==> src/rtl/axis_wr_bank.sv <==
// Per-axis MCU write register bank: byte writes decoded into 16-bit atomic commands and 8-bit commands, with update flags.
// Latency: a write is visible on the outputs one cycle after WrEn; all outputs are registered.
// Backpressure: none; one write is accepted every cycle WrEn is high, and done handshakes are always accepted.
module axis_wr_bank #(
  parameter int NUM_AXES    = 8,
  parameter int AXIS_W      = 3,
  parameter int PLS_AUTOCLR = 1
) (
  input  logic                     Clk,
  input  logic                     Rst,
  input  logic                     WrEn,
  input  logic [AXIS_W+2:0]        Addr,
  input  logic [7:0]               Din,
  input  logic [NUM_AXES-1:0]      SpeedSetDone,
  input  logic [NUM_AXES-1:0]      PosSetDone,
  output logic [NUM_AXES*16-1:0]   AxisStateCmd,
  output logic [NUM_AXES*8-1:0]    AxisPlsCmd,
  output logic [NUM_AXES*8-1:0]    SpeedCmd,
  output logic [NUM_AXES*16-1:0]   TargetPos,
  output logic [NUM_AXES*16-1:0]   RefPos,
  output logic [NUM_AXES-1:0]      SpeedSet,
  output logic [NUM_AXES-1:0]      PosSet,
  output logic                     AddrErr
);

  // Register index map within one axis.
  localparam int REG_STATE_LO = 0;
  localparam int REG_PLS      = 1;
  localparam int REG_SPEED    = 2;
  localparam int REG_STATE_HI = 3;
  localparam int REG_TGT_LO   = 4;
  localparam int REG_TGT_HI   = 5;
  localparam int REG_REF_LO   = 6;
  localparam int REG_REF_HI   = 7;

  // Axis count widened by one bit so the range check also works when every index is legal.
  localparam logic [AXIS_W:0] NUM_AXES_W = (AXIS_W + 1)'(NUM_AXES);

  logic [AXIS_W-1:0] axis_idx;
  logic [2:0]        reg_idx;
  logic              in_range;
  logic              addr_err_q;

  assign axis_idx = Addr[AXIS_W+2:3];
  assign reg_idx  = Addr[2:0];
  assign in_range = ({1'b0, axis_idx} < NUM_AXES_W);

  // Sticky flag for writes aimed at a nonexistent axis; only reset clears it.
  always_ff @(posedge Clk) begin
    if (Rst) begin
      addr_err_q <= 1'b0;
    end else if (WrEn && !in_range) begin
      addr_err_q <= 1'b1;
    end
  end

  assign AddrErr = addr_err_q;

  for (genvar n = 0; n < NUM_AXES; n++) begin : g_axis
    logic       sel;
    logic [7:0] hit;

    logic [7:0]  state_lo_q;
    logic [7:0]  tgt_lo_q;
    logic [7:0]  ref_lo_q;
    logic [15:0] state_cmd_q;
    logic [7:0]  pls_cmd_q;
    logic [7:0]  speed_cmd_q;
    logic [15:0] tgt_pos_q;
    logic [15:0] ref_pos_q;
    logic        speed_set_q;
    logic        pos_set_q;

    // One-hot register strobe for this axis; out-of-range writes never match any axis.
    assign sel = WrEn && in_range && (axis_idx == AXIS_W'(n));
    assign hit = sel ? (8'b1 << reg_idx) : 8'b0;

    // Low-byte shadows; they hold their value across commits so a bare high write reuses them.
    always_ff @(posedge Clk) begin
      if (Rst) begin
        state_lo_q <= 8'h00;
        tgt_lo_q   <= 8'h00;
        ref_lo_q   <= 8'h00;
      end else begin
        if (hit[REG_STATE_LO]) state_lo_q <= Din;
        if (hit[REG_TGT_LO])   tgt_lo_q   <= Din;
        if (hit[REG_REF_LO])   ref_lo_q   <= Din;
      end
    end

    // 16-bit registers update all bits together on the high-byte write.
    always_ff @(posedge Clk) begin
      if (Rst) begin
        state_cmd_q <= 16'h0000;
        tgt_pos_q   <= 16'h0000;
        ref_pos_q   <= 16'h0000;
      end else begin
        if (hit[REG_STATE_HI]) state_cmd_q <= {Din, state_lo_q};
        if (hit[REG_TGT_HI])   tgt_pos_q   <= {Din, tgt_lo_q};
        if (hit[REG_REF_HI])   ref_pos_q   <= {Din, ref_lo_q};
      end
    end

    // Pulse command: either a one-cycle strobe per write or a plain holding register.
    always_ff @(posedge Clk) begin
      if (Rst) begin
        pls_cmd_q <= 8'h00;
      end else if (hit[REG_PLS]) begin
        pls_cmd_q <= Din;
      end else if (PLS_AUTOCLR != 0) begin
        pls_cmd_q <= 8'h00;
      end
    end

    // Speed command byte.
    always_ff @(posedge Clk) begin
      if (Rst) begin
        speed_cmd_q <= 8'h00;
      end else if (hit[REG_SPEED]) begin
        speed_cmd_q <= Din;
      end
    end

    // Update-pending flags; a new request beats a simultaneous done so no update is lost.
    always_ff @(posedge Clk) begin
      if (Rst) begin
        speed_set_q <= 1'b0;
        pos_set_q   <= 1'b0;
      end else begin
        if (hit[REG_SPEED]) begin
          speed_set_q <= 1'b1;
        end else if (SpeedSetDone[n]) begin
          speed_set_q <= 1'b0;
        end
        if (hit[REG_TGT_HI]) begin
          pos_set_q <= 1'b1;
        end else if (PosSetDone[n]) begin
          pos_set_q <= 1'b0;
        end
      end
    end

    assign AxisStateCmd[16*n +: 16] = state_cmd_q;
    assign AxisPlsCmd[8*n +: 8]     = pls_cmd_q;
    assign SpeedCmd[8*n +: 8]       = speed_cmd_q;
    assign TargetPos[16*n +: 16]    = tgt_pos_q;
    assign RefPos[16*n +: 16]       = ref_pos_q;
    assign SpeedSet[n]              = speed_set_q;
    assign PosSet[n]                = pos_set_q;
  end

endmodule

==> config.mk <==
export PLATFORM = asap7
export DESIGN_NAME = axis_wr_bank
export DESIGN_NICKNAME = d
export VERILOG_FILES = /design/src/rtl/axis_wr_bank.sv
export SDC_FILE = /design/constraint.sdc
export NUM_CORES = 1
export LEC_CHECK = 0
export ABC_CLOCK_PERIOD_IN_PS = 270
export BUFFER_PORTS_ARGS = -buffer_cell BUFx2_ASAP7_75t_R
export CAP_MARGIN = 25
export CORE_ASPECT_RATIO = 1.2
export CORE_MARGIN = 1.5
export CORE_UTILIZATION = 45
export CORNER = BC
export CTS_CLUSTER_SIZE = 12
export DETAILED_ROUTE_END_ITERATION = 10
export GPL_ROUTABILITY_DRIVEN = 0
export PLACE_DENSITY = 0.76
export SYNTH_ARGS = -nofsm -noshare
export SYNTH_HDL_FRONTEND = slang
export SYNTH_SLANG_ARGS = --single-unit
==> constraint.sdc <==
# times in ps, capacitances in fF
create_clock -name Clk -period 270 [get_ports Clk]
set_input_delay 27 -clock Clk [delete_from_list [all_inputs] [get_ports Clk]]
set_output_delay 27 -clock Clk [all_outputs]
set_load 3 [all_outputs]
After elaboration in Yosys (flattened, before gate mapping):

Cells that the tools add are included.

* output and inout bits: 529
* bits in registers: 720
* input port bits: 33

* eq/ne operators: 7
* reductions and logical operators: 33
* shift operators: 1
* bitwise logic cells: 8
* multiplexer cells: 40

Operator list (count)
* $mux W8: 8
* $mux W1: 32
* $reduce_bool A2 Y1: 16
* $reduce_or A2 Y1: 8
* $eq A3 B3 Y1 const B: 4
* $logic_and A1 B1 Y1: 8
* $not A1 Y1: 8
* $shl A1 B3 Y8 const A: 1
* $eq A3 B2 Y1 const B: 2
* $eq A3 B1 Y1 const B: 1
* $logic_not A3 Y1: 1

Depth between registers and ports, before layout:

Gate-level depths: netlist (run 1).

* word-level depth: 5
* mapped depth: 8

Worst setup path before layout (run 1):

OpenSTA, ideal clock, no wires.

* path type: input to register
* start point: input port Addr[3]
* end point: register g_axis[5].speed_cmd_q[6]
* arrival: 164.9 ps
* setup slack: 90.0 ps
* stages on the path: 8
* required time: 254.8 ps
* buffers on the path: 4
* cell sequence: BUFx4f > INVx1 > BUFx3 > OR5x1 > BUFx3 > BUFx4f > NAND2x1 > OA211x2

* cells in the longest elaborated chain, start to end: 3

RTL lines
* start, declared: RTL line 12 `input logic [AXIS_W+2:0] Addr,`
* $eq A3 B3 Y1: RTL line 75 `assign sel = WrEn && in_range && (axis_idx == AXIS_W'(n));`
* $logic_and A1 B1 Y1: RTL line 75
* $mux W8: RTL line 76 `assign hit = sel ? (8'b1 << reg_idx) : 8'b0;`
* end signal, assigned: RTL line 120 `speed_cmd_q <= Din;`
* end, declared: RTL line 68 `logic [7:0] speed_cmd_q;`

Every way passes these cells.
A chain may end at the register's enable or synchronous reset.

==> run metrics, run 1 <==
status finished, final reports clean; reg2reg start g_axis[2].speed_set_q; post-synth top area cell DFFHQNx1; Ant. Diodes 0; wire length per cell 2.94 um; worst-margin pin slew 212 ps; normalized max-slew margin 0.339; Yosys reg bits 720; Tmin final 199 ps; worst reg-to-reg path cell count 4; Post-CTS Resized 0; WL final 11500 um; final hold vios 0; Die Height between 30 and 40 um; Root Buffer BUFx8; Synth warnings 1; Worst Hold Depth 3; syn nets 3125; Worst Skew approximately 7.4 ps; largest cells by area after synthesis DFFHQNx1 51%, OA211x2 9.5%, OAI21x1 8.6%; Peak Freq 5020 MHz; Worst Path Arrival around 260 ps; GRT Total Usage 0.120; RSZ-0062 raised after global routing no; post-route ant nets 0; worst hold path class input port to register; PortBufs 560; leakage power figure 323 nW; Critical Path Fanout Max 52; vias per cell 7.63; Crit. End Element register; cell row count ~120; initial drt markers between 800 and 900; pre-CTS WS 24.3 ps; Initial Utilization 0.453; startpoint types input port; via count 29951; Final WS setup 70.7 ps; max-cap violations 0; fill cell count about 4400; Post-Synthesis Cell Area approximately 410 um^2; Num CTS Buffers 69; dpl hpwl between 7000 and 8000 um; final setup violating endpoints 0; Worst-Skew Late Latency 76 ps; most common cell after layout, fill and taps aside DFFHQNx1; clock tree buffer depth 3; Area growth syn-to-layout 15.8%; I/O Pins 562; first-pass GRT wire length 16300 um; worst ir drop on vdd about 6.7 mV; clock slew at reported path FFs 9 ps; die area 1110 um^2; reg-to-reg slack, setup approximately 170 ps; post-synth top area share 0.510; CTS tree done; H-tree Lvls 3; Cell variety after synth 29; # DRC 0; Post-CTS Setup Inserts 0; period utilization 0.738; vias in the first global route 25925; hold_sp Din[3]; CP required 334 ps; Reg-to-Reg End g_axis[2].speed_set_q; Final nets 3646; register area share after synthesis 0.510; Mapped Cells between 3000 and 4000; Pwr Density 17400 nW/um^2; Final TNS setup 0 ps; largest net degree at the start of global routing 66; Endpoint, Worst Hold g_axis[4].pls_cmd_q[3]; GR Overflow Total 0; crit path kind input port to register; Slew Viols, Final 0; drt pass-1 iters 6; Mapped Avg Cell Area 0.133 um^2; Core Area 909 um^2; Chip Width 30.6 um; CTS sink cnt 720; commonest cells after routing, fill and taps aside 720 x DFFHQNx1, 634 x BUFx2, 588 x INVx1; share of cells above drive strength 1 0.331
==> state kept, by name, indices dropped and copies added, names as in the netlist <==
signal              cells
g_axis.pls_cmd_q       64
g_axis.pos_set_q        8
g_axis.ref_lo_q        64
g_axis.ref_pos_q      128
g_axis.speed_cmd_q     64
g_axis.speed_set_q      8
g_axis.state_cmd_q    128
g_axis.state_lo_q      64
g_axis.tgt_lo_q        64
g_axis.tgt_pos_q      128
==> per-layer routing <==
metal / vias to the layer above / global-route usage / wire [um]
M3: 2227 / 0.240 / 5480
M2: 16277 / 0.275 / 4200
M5: 2 / 0.0279 / 384
M4: 377 / 0.0441 / 1450
M1: 11068 / - / -
M6: 0 / 0 / 0
M7: - / 0 / 0
==> critical path, stage by stage <==
cell and delay (ps):
BUFx2 10, BUFx5 19, INVx5 14, NAND2x2 89
BUFx3 37, OAI21x1 8
==> cells by family after synthesis <==
logic type      count (synthesis)  share of synthesized area
simple gates                  723                      0.162
compound gates                784                      0.213
flops                         720                      0.510
buf+inv                       864                      0.116
other cells                     1                   0.000106
==> per-stage QoR <==
| stage | cells | instance area [um^2] | hold slack [ps] | power, mW | util |
|---|---|---|---|---|---|
| floorplan | 3092 | 412 | 35.6 | 4.48 | - |
| global placement | 3773 | 449 | 42.6 | 4.56 | 0.494 |
| detailed placement | 3773 | 449 | 42.6 | 4.56 | 0.494 |
| CTS | 3924 | 477 | 0.597 | 8.32 | 0.525 |
| global route | 3924 | 477 | 0.682 | 8.45 | 0.525 |
| finish | 3924 | 477 | 4.58 | 8.31 | 0.525 |
==> synthesized netlist by cell type (all sizes together) <==
master	instances
NOR3	1
OA211	336
OA21	12
AO21	128
OR2	6
TIELO	1
OR3	307
OR4	1
AND3	77
AOI21	4
INV	592
BUF	272
NAND2	266
AND5	18
AND4	17
DFFHQN	720
AND2	10
OAI21	304
OR5	6
NOR2	14
==> report_power, final <==
group          internal, mW  switching, mW  total (mW)
Clock                  2.26           1.58        3.84
Combinational         0.106          0.276       0.382
Sequential             4.08         0.0104        4.09
Total                  6.45           1.87        8.31
==> what timing repair did <==
| item | 4_1_cts | 5_1_grt |
|---|---|---|
| setup endpoints to repair | 0 | 0 |
| endpoints found under the hold margin | 68 | 0 |
| hold buffers | 75 | 0 |
==> worst max-delay path by stage <==
stage                         startpoint                       end  slack [ps]  cells past startpoint
3_3_place_gp                         Rst   g_axis[4].tgt_pos_q[11]          27                      5
6_report                             Rst  g_axis[7].speed_cmd_q[3]          71                      6
4_1_cts        g_axis[6].state_cmd_q[15]         AxisStateCmd[111]          86                      2
3_5_place_dp                         Rst   g_axis[5].tgt_pos_q[11]          24                      5
2_1_floorplan                    Addr[3]  g_axis[5].speed_cmd_q[6]          90                      8
5_1_grt                              Rst  g_axis[7].speed_cmd_q[3]          53                      6
==> layout make-up <==
| cell class | count | area (um^2) | area share |
|---|---|---|---|
| inverters | 592 | 26.0 | 0.0545 |
| tie cells | 1 | 0.0437 | 0.0000917 |
| well taps | 306 | 8.92 | 0.0187 |
| repair buffers | 722 | 55.2 | 0.116 |
| flip-flops and latches | 720 | 210 | 0.440 |
| clock inverters | 5 | 0.729 | 0.00153 |
| clock buffers | 71 | 21.5 | 0.0450 |
| multi-input cells | 1507 | 155 | 0.324 |
Power figures use the tool's default switching activity.
==> inputs of run 2 (changes only) <==
--- a/config.mk
+++ b/config.mk
@@ -5,7 +5,7 @@
 export SDC_FILE = /design/constraint.sdc
 export NUM_CORES = 1
 export LEC_CHECK = 0
-export ABC_CLOCK_PERIOD_IN_PS = 270
+export ABC_CLOCK_PERIOD_IN_PS = 180
 export BUFFER_PORTS_ARGS = -buffer_cell BUFx2_ASAP7_75t_R
 export CAP_MARGIN = 25
 export CORE_ASPECT_RATIO = 1.2
@@ -15,7 +15,7 @@
 export CTS_CLUSTER_SIZE = 12
 export DETAILED_ROUTE_END_ITERATION = 10
 export GPL_ROUTABILITY_DRIVEN = 0
-export PLACE_DENSITY = 0.76
+export PLACE_DENSITY = 0.78
 export SYNTH_ARGS = -nofsm -noshare
 export SYNTH_HDL_FRONTEND = slang
 export SYNTH_SLANG_ARGS = --single-unit
==> constraint.sdc (replaced) <==
# times in ps, capacitances in fF
create_clock -name Clk -period 180 [get_ports Clk]
set_input_delay 18 -clock Clk [delete_from_list [all_inputs] [get_ports Clk]]
set_output_delay 18 -clock Clk [all_outputs]
set_load 3 [all_outputs]
==> run metrics, run 2 (synthesis results as in run 1) <==
status finished, final reports clean; worst reg-to-reg path cell count 4 (unchanged); Ant. Diodes 0 (unchanged); Slew Viols, Final 0 (unchanged); GRT Total Usage 0.123 (+0.00270); part of the power in the clock network 0.460 (-0.002); WHS 5.30 ps (+0.725 ps); H-tree Lvls 3 (unchanged); Pwr Total 12.6 mW (+51%); Reg-to-Reg End g_axis[1].speed_set_q; Post-CTS Resized 0 (unchanged); Initial Utilization 0.453 (unchanged); CP Buf/Inv Count 2 (-2); startpoint types register; cell row count 122 (unchanged); clock slew at reported path FFs 10 ps (about the same); CTS tree done; commonest cells after routing, fill and taps aside 720 x DFFHQNx1, 654 x BUFx2, 588 x INVx1; Tmin final 168 ps; Top delay family on crit path flip-flops; Core Area 909 um^2 (unchanged); wire length per cell 2.85 um (-2.8%); Critical Path Fanout Max 2 (-96%); hold_sp Din[3]; # DRC 0 (unchanged); CP required 162 ps (-172 ps); Peak Freq 5950 MHz; drt pass-1 iters 4 (-2); Die Height 36.1 um (unchanged); worst ir drop on vdd 10.2 mV (+52%); Worst Hold Depth 4 (+1); Worst Skew 5.93 ps (-1.49 ps); P_int 9.79 mW (+52%); Pwr Density 25300 nW/um^2 (+45%); reg2reg start g_axis[1].speed_set_q; vias in the first global route 26956 (+4.0%); Endpoint, Worst Hold g_axis[4].pls_cmd_q[3]; Area growth syn-to-layout 20.7%; RSZ-0062 raised after global routing no; fill cell count 4224 (-4.3%); reg-to-reg slack, setup 80 ps (-87 ps); CTS sink cnt 720 (unchanged); worst hold path class input port to register; slowest stage delay, CP 40 ps (-49 ps); period utilization 0.934; first-pass GRT wire length 16700 um (+2.5%); WL final 11700 um (+1.4%); post-route ant nets 0 (unchanged); normalized max-slew margin 0.684 (+0.345); I/O Pins 562 (unchanged); largest net degree at the start of global routing 68 (+3.0%); Worst-Skew Late Latency 75 ps (about the same); PortBufs 560 (unchanged); crit path kind register to output port; worst setup path start g_axis[4].speed_cmd_q[4]; Final nets 3815 (+4.6%); initial drt markers 650 (-21%); vias per cell 7.46 (-2.3%); leakage power figure 347 nW (+7.3%); Crit. End Element output port; Switching Share 0.223 (-0.00181); combinational share of power 0.053 (+0.007); Worst Path Arrival 150 ps (-113 ps); dpl hpwl 8460 um (+7.2%); Reg power frac 0.487 (-0.005); Largest regs g_axis.ref_pos_q (128), g_axis.state_cmd_q (128), g_axis.tgt_pos_q (128); worst-margin pin slew 101 ps (-110 ps); most common cell after layout, fill and taps aside DFFHQNx1; Num CTS Buffers 69 (unchanged); Chip Width 30.6 um (unchanged); final setup violating endpoints 0 (unchanged); final hold vios 0 (unchanged); clock tree buffer depth 3 (unchanged); max-cap violations 0 (unchanged); GR Overflow Total 0 (unchanged); NetSw 2.81 mW (+50%); via count 30519 (+1.9%); die area 1110 um^2 (unchanged); ordered list of cells on the worst path INVx1 > BUFx2; share of cells above drive strength 1 0.361 (+0.0301); Root Buffer BUFx8; slowest cell on the critical path DFFHQNx1
==> run 2: changes by cell type in the layout (fill, tap and decap cells not counted) <==
cell        before  now
AND4x1          11   10
BUFx6f          21  110
CKINVDCx12       0    1
BUFx2          634  654
INVx8            5    3
AND4x2           6    7
BUFx3           66  126
BUFx16f         62   63
==> run 2: area by class of cell <==
cell class	instances	area, um^2	share of cell area
sequential	720	210	0.422
multi-input combinational	1507	155	0.311
timing repair buffer	891	74.9	0.151
inverter	592	26.0	0.0523
clock buffer	72	21.8	0.0438
tap	306	8.92	0.0180
clock inverter	4	0.816	0.00164
tie	1	0.0437	0.0000880
==> run 2: power by group through the flow <==
stage	clock, mW	sequential (mW)	combinational, mW
finish	5.79	6.14	0.666
floorplan	0	6.30	0.424
global placement	0	6.30	0.633
CTS	5.80	6.15	0.667
global route	5.99	6.13	0.692
detailed placement	0	6.30	0.635
==> run 2: worst min-delay path: stages <==
cell and delay, ps:
BUFx2 11, BUFx2 16, BUFx3 26, AND3x1 19
==> run 2: stage by stage <==
stage / worst slack [ps] / instances / TNS [ps] / utilization / cell area, um^2
after CTS: 1.80 / 4093 / 0 / 0.547 / 497
after global routing: 2.78 / 4093 / 0 / 0.547 / 497
final: 11.9 / 4093 / 0 / 0.547 / 497
after detailed placement: -10.6 / 3922 / -1504 / 0.514 / 467
after floorplan: 8.96 / 3092 / 0 / - / 412
after global placement: -8.35 / 3922 / -1129 / 0.514 / 467
==> run 2: repair_timing <==
| action | CTS | global route |
|---|---|---|
| endpoints found under the hold margin | 199 | 0 |
| hold buffers | 95 | 0 |
| setup endpoints to repair | 0 | 0 |
| setup buffers | 0 | 0 |
==> run 2: worst max path at each step <==
stage	slack [ps]	depth (start not counted)	to
finish	12	2	SpeedCmd[36]
floorplan	9	8	g_axis[5].speed_cmd_q[6]
global placement	-8	7	g_axis[3].state_cmd_q[0]
global route	3	2	SpeedCmd[36]
detailed placement	-11	5	g_axis[2].speed_cmd_q[0]
CTS	2	2	AxisStateCmd[111]
==> run 2: routing by layer <==
layer,part of all wire,wire length [um],vias up,track usage
M3,0.48,5620,2398,0.250
M4,0.14,1600,387,0.0430
M1,-,-,11406,-
M2,0.35,4110,16324,0.282
M5,0.029,342,4,0.0233
M6,0.00026,3,0,0
M7,0,0,-,0
==> inputs of run 3 (changes only) <==
--- a/config.mk
+++ b/config.mk
@@ -15,7 +15,7 @@
 export CTS_CLUSTER_SIZE = 12
 export DETAILED_ROUTE_END_ITERATION = 10
 export GPL_ROUTABILITY_DRIVEN = 0
-export PLACE_DENSITY = 0.78
+export PLACE_DENSITY_LB_ADDON = 0.2
 export SYNTH_ARGS = -nofsm -noshare
 export SYNTH_HDL_FRONTEND = slang
 export SYNTH_SLANG_ARGS = --single-unit
==> run metrics, run 3 (synthesis results as in run 1) <==
status finished, final reports clean; Worst Path Arrival 153 ps (+3 ps); worst setup path start g_axis[7].speed_set_q; WHS 5.92 ps (+0.618 ps); Peak Freq 5850 MHz (-1.6%); CTS tree done; normalized max-slew margin 0.622 (-0.0619); Area growth syn-to-layout 20.5%; hold_sp Din[4]; Tmin final 171 ps (+2.75 ps); dpl hpwl 8250 um (-2.5%); fill cell count 4807 (+14%); GRT Total Usage 0.122 (-0.000622); startpoint types register; clock tree buffer depth 3 (unchanged); CTS sink cnt 720 (unchanged); CP required 162 ps (about the same); wire length per cell 2.85 um (about the same); die area 1110 um^2 (unchanged); worst-margin pin slew 121 ps (+19.8 ps); initial drt markers 710 (+9.2%); Crit. End Element output port; Final nets 3801 (-0.37%); Ant. Diodes 0 (unchanged); final setup violating endpoints 0 (unchanged); clock slew at reported path FFs 9 ps (about the same); Worst Skew 6.73 ps (+0.800 ps); Pwr Density 25400 nW/um^2 (+0.12%); Largest regs g_axis.ref_pos_q (128), g_axis.state_cmd_q (128), g_axis.tgt_pos_q (128); post-route ant nets 0 (unchanged); first-pass GRT wire length 16700 um (-0.35%); reg2reg start g_axis[2].pos_set_q; largest net degree at the start of global routing 87 (+28%); leakage power figure 348 nW (+0.32%); max-cap violations 0 (unchanged); worst hold path class input port to register; Cell Area, Placed 466 um^2 (-0.22%); H-tree Lvls 3 (unchanged); cell row count 122 (unchanged); final instance area 496 um^2 (-0.16%); vias in the first global route 26487 (-1.7%); most common cell after layout, fill and taps aside DFFHQNx1; Core Area 909 um^2 (unchanged); Root Buffer BUFx8; Chip Width 30.6 um (unchanged); share of cells above drive strength 1 0.358 (-0.00264); GR Overflow Total 0 (unchanged); Post-CTS Resized 0 (unchanged); RSZ-0062 raised after global routing no; crit path kind register to output port; via count 30264 (-0.84%); Critical Path Fanout Max 2 (unchanged); Worst-Skew Late Latency 76 ps (about the same); PortBufs 560 (unchanged); commonest cells after routing, fill and taps aside 720 x DFFHQNx1, 657 x BUFx2, 588 x INVx1; Die Height 36.1 um (unchanged); worst ir drop on vdd 11.4 mV (+12%); final hold vios 0 (unchanged); I/O Pins 562 (unchanged); vias per cell 7.42 (-0.50%); Slew Viols, Final 0 (unchanged); drt pass-1 iters 6 (+2); WL final 11600 um (-0.38%); Num CTS Buffers 69 (unchanged); # DRC 0 (unchanged); period utilization 0.949 (+0.0153); Initial Utilization 0.453 (unchanged)
run 3: through the flow:
step	utilization	cells	setup TNS, ps	worst slack, ps	power, mW
after CTS	0.546	4079	0	4.75	12.6
after global placement	0.513	3905	-1820	-15.0	6.91
after floorplan	-	3092	0	8.96	6.72
final	0.546	4079	0	9.10	12.6
after detailed placement	0.513	3905	-1907	-14.5	6.91
after global routing	0.546	4079	0	0.582	12.8
run 3: final timing paths:
path	depth (start not counted)	end	slack [ps]
max	2	SpeedSet[7]	9
min	4	g_axis[1].state_lo_q[4]	6
max reg2reg	4	g_axis[2].pos_set_q	80
min reg2reg	2	g_axis[7].ref_lo_q[5]	43
run 3: final cells by class:
| cell class | count | area [um^2] | share of cell area |
|---|---|---|---|
| clock buffer | 72 | 21.8 | 0.0439 |
| sequential | 720 | 210 | 0.423 |
| clock inverter | 4 | 0.816 | 0.00165 |
| multi-input combinational | 1507 | 155 | 0.312 |
| tie | 1 | 0.0437 | 0.0000882 |
| timing repair buffer | 877 | 74.1 | 0.149 |
| inverter | 592 | 26.0 | 0.0524 |
| tap | 306 | 8.92 | 0.0180 |
run 3: worst max-delay path: stages, from the launching register on:
cell and delay (ps):
DFFHQNx1 40, INVx1 15, BUFx2 21
run 3: timing repair:
action	4_1_cts	5_1_grt
endpoints found under the hold margin	215	0
hold buffers	98	0
setup buffers	0	0
run 3: per-layer routing:
metal	routed length (um)	global-route usage
M6	0	0
M7	0	0
M3	5410	0.238
M5	365	0.0263
M2	4510	0.291
M4	1340	0.0426
run 3: power breakdown:
part / internal [mW] / total, mW / switching, mW
Clock: 3.43 / 5.80 / 2.37
Sequential: 6.12 / 6.14 / 0.0156
Combinational: 0.218 / 0.647 / 0.429
